## config.mk

```make
export PLATFORM = asap7
export DESIGN_NAME = byte_lane_packer
export DESIGN_NICKNAME = d
export VERILOG_FILES = /design/src/rtl/byte_lane_pkg.sv /design/src/rtl/byte_lane_packer_flush_timer.sv /design/src/rtl/byte_lane_packer.sv
export SDC_FILE = /design/constraint.sdc
export NUM_CORES = 1
export LEC_CHECK = 0
export BUFFER_PORTS_ARGS = -buffer_cell BUFx4_ASAP7_75t_R
export CAP_MARGIN = 25
export CORE_ASPECT_RATIO = 1.1
export CORE_MARGIN = 1.2
export CORE_UTILIZATION = 55
export CORNER = WC
export CTS_CLUSTER_SIZE = 20
export DETAILED_ROUTE_END_ITERATION = 10
export PLACE_DENSITY = 0.8
export SLEW_MARGIN = 10
export SYNTH_ARGS = -nofsm -noshare
export SYNTH_HDL_FRONTEND = slang
export SYNTH_HIERARCHICAL = 1
export SYNTH_MINIMUM_KEEP_SIZE = 0
export SYNTH_SLANG_ARGS = --single-unit
```

## constraint.sdc

```tcl
# times in ps, capacitances in fF
create_clock -name clk -period 620 [get_ports clk]
set_input_delay 124 -clock clk [delete_from_list [all_inputs] [get_ports clk]]
set_output_delay 124 -clock clk [all_outputs]
set_load 0.5 [all_outputs]
```

## src/rtl/byte_lane_pkg.sv

```systemverilog
// Shared byte-lane types for the 16-bit byteena write path: strobe codes,
// packer state encoding and the write payload carried by the output slot.
package byte_lane_pkg;

  localparam int unsigned BYTE_W = 8;
  localparam int unsigned WORD_W = 16;
  localparam int unsigned BE_W   = 2;

  localparam logic [BE_W-1:0] BE_NONE = 2'b00;
  localparam logic [BE_W-1:0] BE_LO   = 2'b01;
  localparam logic [BE_W-1:0] BE_HI   = 2'b10;
  localparam logic [BE_W-1:0] BE_BOTH = 2'b11;

  typedef enum logic {
    ST_EMPTY = 1'b0,
    ST_HALF  = 1'b1
  } state_t;

  typedef struct packed {
    logic [WORD_W-1:0] data;
    logic [BE_W-1:0]   be;
  } wr_word_t;

  function automatic wr_word_t make_word(input logic [BYTE_W-1:0] hi,
                                         input logic [BYTE_W-1:0] lo,
                                         input logic [BE_W-1:0]   be);
    wr_word_t w;
    w.data = {hi, lo};
    w.be   = be;
    return w;
  endfunction

endpackage

```

## src/rtl/byte_lane_packer_flush_timer.sv

```systemverilog
// Saturating idle counter; expires after TIMEOUT enabled cycles since clear.
// TIMEOUT=0 keeps the counter parked at zero and never expires.
module flush_timer #(
  parameter int unsigned TIMEOUT = 15
) (
  input  logic clk,
  input  logic reset,
  input  logic i_clear,
  input  logic i_enable,
  output logic o_expired_c
);

  localparam int unsigned CNT_W   = (TIMEOUT == 0) ? 1 : $clog2(TIMEOUT + 1);
  localparam logic [CNT_W-1:0] CNT_MAX = CNT_W'(TIMEOUT);
  localparam logic ENABLED = (TIMEOUT != 0);

  logic [CNT_W-1:0] r_count;

  always_ff @(posedge clk or posedge reset) begin
    if (reset) begin
      r_count <= '0;
    end else if (i_clear) begin
      r_count <= '0;
    end else if (ENABLED && i_enable && (r_count != CNT_MAX)) begin
      r_count <= r_count + CNT_W'(1);
    end
  end

  assign o_expired_c = ENABLED && (r_count == CNT_MAX);

endmodule

```

## src/rtl/byte_lane_packer.sv

```systemverilog
// Packs an 8-bit valid/ready byte stream into 16-bit byteena writes,
// flushing a lone low byte on packet end or after an idle timeout.
module byte_lane_packer
  import byte_lane_pkg::*;
#(
  parameter int unsigned FLUSH_TIMEOUT = 15
) (
  input  logic                clk,
  input  logic                reset,
  input  logic                in_valid,
  output logic                in_ready,
  input  logic [BYTE_W-1:0]   in_byte,
  input  logic                in_last,
  input  logic                in_odd,
  output logic                wr_valid,
  input  logic                wr_ready,
  output logic [WORD_W-1:0]   wr_data,
  output logic [BE_W-1:0]     wr_byteena
);

  state_t              r_state;
  logic [BYTE_W-1:0]   r_hold;
  wr_word_t            r_slot;
  logic                r_wr_valid;

  logic w_slot_free;
  logic w_accept;
  logic w_expired;
  logic w_flush;
  logic w_timer_clear;
  logic w_timer_en;

  // The slot can take a new word when empty or when it drains this cycle.
  assign w_slot_free   = !r_wr_valid || wr_ready;
  assign w_accept      = in_valid && w_slot_free;
  assign w_flush       = (r_state == ST_HALF) && !w_accept && w_expired && w_slot_free;
  assign w_timer_clear = (r_state == ST_EMPTY) || w_accept || w_flush;
  assign w_timer_en    = (r_state == ST_HALF) && !w_accept;

  flush_timer #(
    .TIMEOUT (FLUSH_TIMEOUT)
  ) u_flush_timer (
    .clk         (clk),
    .reset       (reset),
    .i_clear     (w_timer_clear),
    .i_enable    (w_timer_en),
    .o_expired_c (w_expired)
  );

  always_ff @(posedge clk or posedge reset) begin
    if (reset) begin
      r_state    <= ST_EMPTY;
      r_hold     <= '0;
      r_slot     <= '0;
      r_wr_valid <= 1'b0;
    end else begin
      if (r_wr_valid && wr_ready) begin
        r_wr_valid <= 1'b0;
      end
      // A new word loaded below overrides the drain above (no bubble).
      if (w_accept) begin
        case (r_state)
          ST_EMPTY: begin
            if (in_odd) begin
              r_slot     <= make_word(in_byte, 8'h00, BE_HI);
              r_wr_valid <= 1'b1;
            end else if (in_last) begin
              r_slot     <= make_word(8'h00, in_byte, BE_LO);
              r_wr_valid <= 1'b1;
            end else begin
              r_hold  <= in_byte;
              r_state <= ST_HALF;
            end
          end
          ST_HALF: begin
            r_slot     <= make_word(in_byte, r_hold, BE_BOTH);
            r_wr_valid <= 1'b1;
            r_state    <= ST_EMPTY;
          end
          default: r_state <= ST_EMPTY;
        endcase
      end else if (w_flush) begin
        r_slot     <= make_word(8'h00, r_hold, BE_LO);
        r_wr_valid <= 1'b1;
        r_state    <= ST_EMPTY;
      end
    end
  end

  assign in_ready   = w_slot_free;
  assign wr_valid   = r_wr_valid;
  assign wr_data    = r_slot.data;
  assign wr_byteena = r_slot.be;

endmodule

```

# Yosys cells after proc, flatten, opt, wreduce, memory -nomap -nowiden
# Cells that the tools add are included.
# word_totals
romBits	0
mem_count	0
reg_bits	32
output_inout_bits	20
latchBits	0
mem_bits_rw	0
# op_classes
shifts	0
n_addsub	1
div	0
reduce_logical	15
bitwise_logic	3
n_mul	0
eq_ne	3
magnitude_cmp	0
n_mux	18
# op_table
operator	count
$mux W18	4
$pmux W18 S2	1
$mux W1	9
$mux W4	2
$ne A4 B4 Y1 const B	2
$logic_and A1 B1 Y1	6
$add A4 B1 Y4 const B	1
$eq A4 B4 Y1 const B	1
$pmux W1 S2	2
$reduce_and A4 Y1	1
$reduce_bool A2 Y1	2
$logic_or A1 B1 Y1	3
$not A1 Y1	3
$logic_not A1 Y1	2
$reduce_and A2 Y1	1

# Depth between registers and ports, before layout
# Gate-level depths: netlist of the first run.
# depth
ltp_word	9
mapped_depth	6
depth_no_buf	5

# Cells and area by module
# The synthesis of the first run kept the hierarchy.
# modules_own_cells
mod	n_inst	cells_each	area_each_um2
byte_lane_packer	1	146	21.024
flush_timer	1	23	3.280

# Worst setup path after synthesis of the first run
# No wires, ideal clock.
# synth_path
path_type	register to register
start	reg u_flush_timer.r_count[0]
end	reg r_slot (netlist bit wr_data[0])
period_less_slack_ps	387.9
t_arrival_ps	348.6
required_ps	580.7
setup_time_ps	39.3
path_stages_with_launch	7
path_slack_ps	232.1
path_cell_list	DFFASRHQNx1 OR4x1 INVx1 AO21x1 NAND3x2 BUFx6f AOI22x1
# synth_via
elab_chain_cells	5
# synth_lines
element	line_no	rtl
from (decl)	byte_lane_packer_flush_timer.sv:17	logic [CNT_W-1:0] r_count;
from (signal assigned)	byte_lane_packer_flush_timer.sv:25	r_count <= r_count + CNT_W'(1);
$eq A4 B4 Y1	byte_lane_packer_flush_timer.sv:29	assign o_expired_c = ENABLED && (r_count == CNT_MAX);
named net w_expired	byte_lane_packer.sv:28	logic w_expired;
$logic_and A1 B1 Y1 (2 in series)	byte_lane_packer.sv:36	assign w_flush = (r_state == ST_HALF) && !w_accept && w_expired && w_slot_free;
$reduce_bool A2 Y1 (no source line)	--	
$reduce_and A2 Y1 (no source line)	--	
to (signal assigned)	byte_lane_packer.sv:65	r_slot <= make_word(in_byte, 8'h00, BE_HI);
to (signal assigned)	byte_lane_packer.sv:68	r_slot <= make_word(8'h00, in_byte, BE_LO);
to (signal assigned)	byte_lane_packer.sv:76	r_slot <= make_word(in_byte, r_hold, BE_BOTH);
to (decl)	byte_lane_packer.sv:23	wr_word_t r_slot;
# The timed path passes the listed nets, and every way through them passes these cells.
# A chain may end at the register's enable or synchronous reset.

# Worst setup path after layout of the first run
# layout_path
start	reg r_state
end	reg r_slot (netlist bit wr_data[11])
# layout_via
elab_chain_cells	5
# layout_lines
element	line_no	rtl
from (decl)	byte_lane_packer.sv:21	state_t r_state;
from (signal assigned)	byte_lane_packer.sv:52	r_state <= ST_EMPTY;
from (signal assigned)	byte_lane_packer.sv:72	r_state <= ST_HALF;
from (signal assigned)	byte_lane_packer.sv:78	r_state <= ST_EMPTY;
$logic_and A1 B1 Y1 (3 in series)	byte_lane_packer.sv:36	
$reduce_bool A2 Y1 (no source line)	--	
$reduce_and A2 Y1 (no source line)	--	
# Parallel ways exist; a longest one is shown, timed or not.

==> reports/summary.txt, run 1 <==
Crit Path Max Fanout: 19
Fmax: 2.17 GHz
First-pass GRT wire length: 731 µm
Register area: 12.1 µm²
Setup Skew: 6.29 ps
ANT nets after route: 0
# Post-CTS Setup Buffers: 0
M4 Use GR: 3.35%
Sequential fraction of the synthesis area: 49.9%
CTS tree: built
I/O pins: 34
Max-slew violations: 0
Tot GR Track Use: 6.90%
CTS resizes: 0
Post-Syn Instances: 169
GP Congestion: 0.494
M2 global-route usage: 14.4%
YS warnings: 33
Capture point of the worst reg-to-reg path: wr_data[11]
Detailed Route Iter0 Violations: 43
Post-DP HPWL: 341 µm
Worst-Margin Slew: 190 ps
CP Capture Type: flip-flop
Status: finished, final reports clean
Worst reg2reg startpoint: r_state
Minimum clock period: 460 ps
Critical path data arrival time: 507 ps
Core Util, Final: 70.7%
Num CTS Buffers: 5
# H-tree levels: 2
CTS Hold Bufs: 0
Max cap viols: 0
Library cells used by synthesis: 23
Row cnt: 25
Total clock sinks: 32
Worst IR Drop VDD: 0.947 mV
Net Sw Frac: 29.7%
Max-slew headroom: 40.5%
Overflow after GRT: 0
Number of port buffers: 33
Leak pwr: 260 nW
Cell Area, Synth: 24.3 µm²
FF+latch count, synth: 32
Final nets: 238
Internal Power: 93.0 µW
Setup_tns: 0 ps
Clk pwr share: 23.5%
Final hold violations: 0
PD cells: 4440 nW/µm²
Worst hold path class: in -> async
Routed Wire Length: 442 µm
Root Driver: BUFx2
Die Area: 81.9 µm²
DRC violations left: 0
Comb power frac: 31.1%
Startpoint Class: flip-flop
Number of setup violations in the final report: 0
Via count: 1663
Register-to-register setup slack: 160 ps
GRT busiest layer: M2
Vias in the first global route: 1560
Die height: 9.37 µm
Initial Utilization: 57.5%
Post-DR wirelength/cell: 1.61 µm
Flop pwr share: 45.4%
Largest net degree at the start of global routing: 29
RSZ-0062 raised after global routing: no
ANT cells: 0
Multi-input logic area: 9.10 µm²
Worst Path Class, Setup: reg -> reg
FILL cells: 227
Share of layout cells above drive strength 1: 33.8%
Worst path required time: 666 ps
Drt first pass iters: 3
M3 Resource Use GR: 13.6%
Vias per std cell: 6.05
Worst reg-to-reg path cell count: 4
Area growth syn-to-layout: 22.9%
Clock Latency Late Sink: 75 ps
Horiz. Die Dim: 8.74 µm
CTS max path bufs: 2
Core Region: 42.3 µm²
Syn Area/Cell: 0.144 µm²
Reg clk slew, reported paths: 46 ps
Switching power: 39.3 µW
Period utilization: 74.3%
## critical path, cell delays in order, from the launching register on
cell and delay (ps):
DFFASRHQNx1 141, INVx1 52, AO21x1 73, NAND3x2 97
AO32x1 68
## per-stage QoR
| stage | setup WS [ps] | power, mW | instance area [µm²] | instances | hold slack [ps] |
|---|---|---|---|---|---|
| detailed placement | 168 | 0.103 | 29.1 | 267 | 84.7 |
| global placement | 178 | 0.102 | 29.1 | 267 | 84.3 |
| global route | 145 | 0.138 | 29.9 | 275 | 61.7 |
| finish | 160 | 0.133 | 29.9 | 275 | 64.4 |
| CTS | 164 | 0.133 | 29.9 | 275 | 64.4 |
| floorplan | 232 | 0.0902 | 25.6 | 199 | 80.2 |
## sequential cells by signal, summed over array words and instances (netlist names)
signal,flops
r_state,1
r_hold,8
wr_byteena,2
wr_data,16
u_flush_timer/r_count,4
wr_valid,1
## worst max-delay path by stage
stage | depth (start not counted) | slack (ps) | from | endpoint
after floorplan | 6 | 232 | u_flush_timer/r_count[0] | wr_data[0]
final | 4 | 160 | r_state | wr_data[11]
after global placement | 5 | 178 | in_valid | wr_data[10]
after global routing | 4 | 145 | r_state | wr_data[11]
after detailed placement | 5 | 168 | in_valid | wr_data[11]
after CTS | 4 | 164 | r_state | wr_data[11]
## cells in the final DEF, fill, tap and decap left out, drive strengths merged
cell type,n
AO21,10
AOI211,3
OR4,3
INV,36
DFFASRHQN,32
NAND2,10
AND2,10
BUF,41
OA21,9
AND3,2
NAND3,1
TIEHI,32
AO32,9
OR2,3
OA211,9
AND5,1
AOI22,8
OR3,3
AOI21,2
OAI21,1
## layout make-up
cell class,count,area share [%]
clock buffers,7,2.39
clock inverters,1,0.244
inverters,35,5.22
multi-input cells,84,30.5
flip-flops and latches,32,40.6
well taps,50,4.88
tie cells,32,4.69
repair buffers,34,11.5
## cell usage after synthesis
| cell | n | area [µm²] |
|---|---|---|
| INVx1 | 34 | 1.49 |
| DFFASRHQNx1 | 32 | 12.1 |
| AND2x2 | 10 | 0.875 |
| AO21x1 | 10 | 0.875 |
| NAND2x1 | 10 | 0.875 |
| AO32x1 | 9 | 1.05 |
| BUFx3 | 9 | 0.787 |
| OA211x2 | 9 | 1.05 |
| OA21x2 | 9 | 0.919 |
| AOI22x1 | 8 | 1.17 |
| BUFx2 | 5 | 0.365 |
| AOI211x1 | 3 | 0.525 |
| OR2x2 | 3 | 0.262 |
| OR3x1 | 3 | 0.262 |
| OR4x1 | 3 | 0.306 |
| AND3x1 | 2 | 0.175 |
| AOI21x1 | 2 | 0.233 |
| BUFx6f | 2 | 0.292 |
| TIEHIx1 | 2 | 0.0875 |
| AND5x1 | 1 | 0.117 |
| INVx2 | 1 | 0.0583 |
| NAND3x2 | 1 | 0.292 |
| OAI21x1 | 1 | 0.117 |
## metal layers
metal / vias up / routed length, µm / part of all wire, %
M7: - / 0 / 0
M6: 0 / 0 / 0
M5: 0 / 16 / 3.6
M4: 23 / 45 / 10
M3: 100 / 226 / 51
M2: 905 / 154 / 35
M1: 635 / - / -
## power by group through the flow
stage	clock network, mW	registers, mW	logic (mW)
global route	0.0330	0.0608	0.0438
global placement	0	0.0612	0.0408
detailed placement	0	0.0614	0.0414
floorplan	0	0.0597	0.0304
CTS	0.0316	0.0602	0.0416
finish	0.0311	0.0601	0.0412
## kinds of logic after synthesis
kind of cell	Yosys count	synth area share (%)
compound gates	51	24.4
buf+inv	51	12.3
simple gates	33	13.0
flops	32	49.9
other cells	2	0.360
Power figures use the tool's default switching activity.
==> inputs of run 2 (changes only) <==
Settings changed: ABC_AREA from default to 1, PLACE_DENSITY 0.8 to 0.79.
Clock period 620 ps to 460 ps, I/O delays scaled along.
==> run 2 against run 1 <==
Net effect:
- clock-buffer cell count is the same
- flip-flop and latch count unchanged
- synthesized area grew 16%
- clock power increased by 30%
- die area grew 12%
- clock skew decreased by 0.40 ps
- hold slack worse by 30 ps
- via count is 11% higher
- critical path depth is 4 higher
- largest cell class is now multi-input combinational cells
- total power is 41% higher
- critical path type unchanged
==> reports/summary.txt, run 2 <==
Fmax: 2.43 GHz (+12%)
# Post-CTS Setup Buffers: 0 (unchanged)
Tot GR Track Use: 6.73% (-0.17 points)
ANT cells: 0 (unchanged)
PD cells: 5400 nW/µm² (+22%)
Max incr delay on CP: 122 ps (-19 ps)
Worst Path Buf+Inv: 1 (unchanged)
Reg clk slew, reported paths: 44 ps (-2 ps)
Row cnt: 27 (+8.0%)
Horiz. Die Dim: 9.23 µm (+5.7%)
Number of port buffers: 33 (unchanged)
First-pass GRT wire length: 807 µm (+10%)
Routed Wire Length: 459 µm (+3.8%)
Vias in the first global route: 1762 (+13%)
Post-Place Cells: 321 (+20%)
ANT nets after route: 0 (unchanged)
Core Region: 49.2 µm² (+16%)
Root Driver: BUFx2
Die height: 9.92 µm (+5.8%)
Overflow after GRT: 0 (unchanged)
Syn Area/Cell: 0.137 µm² (-4.7%)
# H-tree levels: 2 (unchanged)
M2 global-route usage: 14.8% (+0.43 points)
Slowest CP cell: DFFASRHQNx1
Critical Path Most Common Cell: OAI21x1
Post-DP HPWL: 356 µm (+4.3%)
Largest net degree at the start of global routing: 29 (unchanged)
Worst reg2reg startpoint: wr_valid
CTS resizes: 0 (unchanged)
Die Area: 91.5 µm² (+12%)
Crit path cell chain: OAI21x1 > AND2x4 > NAND2x1 > INVx2 > OAI21x1 > NOR2x1 > OAI21x1 > OAI21x1
Sequential fraction of the synthesis area: 43.0% (-7.0 points)
Number of flip-flops in the largest register: 16 (unchanged)
GP Congestion: 0.549 (+11%)
Period utilization: 89.5% (+15 points)
Synth top cells by count: OAI21x1 (36), INVx1 (35), NAND2x1 (35), DFFASRHQNx1 (32), AOI21x1 (28)
Setup_tns: 0 ps (unchanged)
Most frequent cells in the layout: OAI21x1 (36), NAND2x1 (35), INVx1 (34), BUFx4 (33)
Max-slew headroom: 40.4% (-0.12 points)
Library cells used by synthesis: 22 (-4.3%)
FILL cells: 280 (+23%)
Cell Area, Synth: 28.2 µm² (+16%)
RSZ-0062 raised after global routing: no
Detailed Route Iter0 Violations: 16 (-63%)
Final std cells w/o fill: 328 (+19%)
Worst Path Class, Setup: reg -> reg
M3 Resource Use GR: 13.5% (-0.18 points)
CTS tree: built
M4 Use GR: 2.24% (-1.1 points)
Area growth syn-to-layout: 22.9% (about the same)
Post-synth top area share: 43.0% (-7.0 points)
Synth area leader: DFFASRHQNx1
Minimum clock period: 411 ps (-48.9 ps)
DRC violations left: 0 (unchanged)
Via count: 1845 (+11%)
Crit Path Max Fanout: 6 (-13)
CP delay by family, top: compound AO/OA/AOI/OAI gates
Worst hold path class: in -> async
Clock Latency Late Sink: 74 ps (about the same)
Status: finished, final reports clean
Worst path required time: 507 ps (-160 ps)
Synth async-reset ratio: 100% (unchanged)
Leak pwr: 327 nW (+26%)
Post-Syn Instances: 206 (+22%)
Vias per std cell: 5.63 (-7.0%)
CP Launch Point: wr_valid
Most common cell after layout, fill and taps aside: OAI21x1
Initial Utilization: 57.4% (-0.092 points)
CTS Hold Bufs: 0 (unchanged)
Number of setup violations in the final report: 0 (unchanged)
Most frequent cell after synthesis: OAI21x1
Final nets: 288 (+21%)
GRT busiest layer: M2
I/O pins: 34 (unchanged)
Synth top area cells: DFFASRHQNx1 (43%), OAI21x1 (15%), AOI21x1 (12%)
Drt first pass iters: 2 (-1)
Num CTS Buffers: 5 (unchanged)
Critical path data arrival time: 458 ps (-49 ps)
FF+latch count, synth: 32 (unchanged)
YS warnings: 33 (unchanged)
Max cap viols: 0 (unchanged)
Worst IR Drop VDD: 1.32 mV (+39%)
CTS max path bufs: 2 (unchanged)
Worst-Margin Slew: 191 ps (+0.392 ps)
Share of layout cells above drive strength 1: 25.2% (-8.6 points)
Final hold violations: 0 (unchanged)
Total clock sinks: 32 (unchanged)
CP Capture Type: flip-flop
Main flop type after synthesis: DFFASRHQNx1
Max-slew violations: 0 (unchanged)
Post-DR wirelength/cell: 1.40 µm (-13%)
Startpoint Class: flip-flop
Setup Skew: 5.89 ps (-0.397 ps)
==> run 2: path summary, 6_finish.rpt <==
| check | to | slack (ps) | cells past startpoint |
|---|---|---|---|
| max | u_flush_timer/r_count[1] | 49 | 8 |
| min | u_flush_timer/r_count[3] | 34 | 2 |
| max reg2reg | u_flush_timer/r_count[1] | 49 | 8 |
| min reg2reg | wr_data[8] | 81 | 1 |
| max in group asynchronous | r_hold[7] | 342 | 2 |
| min in group clk | r_hold[6] | 58 | 3 |
==> run 2: power by group <==
group          switching [mW]  internal [mW]
Sequential            0.00784         0.0703
Combinational          0.0362         0.0322
Clock                  0.0203         0.0201
Total                  0.0643          0.123
==> run 2: routing by layer <==
metal / vias to the layer above / wire [µm] / share of wire (%)
M1: 737 / - / -
M2: 1016 / 178 / 39
M3: 69 / 239 / 52
M4: 23 / 24 / 5.2
M5: 0 / 16 / 3.5
M6: 0 / 0 / 0
M7: - / 0 / 0
==> run 2: metrics by stage <==
stage | area [µm²] | hold WS, ps | utilization [%] | worst slack [ps] | power, mW
final | 34.7 | 33.9 | 70.5 | 48.5 | 0.187
after global routing | 34.7 | 29.5 | 70.5 | 32.9 | 0.196
after CTS | 34.7 | 31.7 | 70.5 | 48.6 | 0.189
after detailed placement | 34.0 | 82.0 | 69.1 | 46.7 | 0.149
after global placement | 34.0 | 81.7 | 69.1 | 52.1 | 0.148
after floorplan | 29.6 | 76.6 | - | 31.9 | 0.128
==> run 2: cell families after synthesis <==
kind of cell           count (synthesis)  synth area share [%]
AOI/OAI and AO/OA                     65                  26.9
buffers and inverters                 49                  10.3
DFF                                   32                  43.0
other                                  2                 0.310
and+or+nand+nor                       58                  19.5
==> run 2: worst register-to-register path, delay by kind of cell, from the launching register on <==
| family | cells | stage delay, ps |
|---|---|---|
| AND/OR/NAND/NOR | 3 | 108 |
| AO/OA/AOI/OAI | 4 | 124 |
| buffers and inverters | 1 | 31 |
| flip-flops | 1 | 122 |
==> run 2: area by class of cell <==
cell class	count	area [µm²]	share of cell area [%]
repair buffers	40	3.88	11.2
inverters	40	1.88	5.42
well taps	54	1.57	4.54
clock buffers	7	0.714	2.06
tie cells	32	1.40	4.03
multi-input cells	123	13.1	37.8
flip-flops and latches	32	12.1	35.0
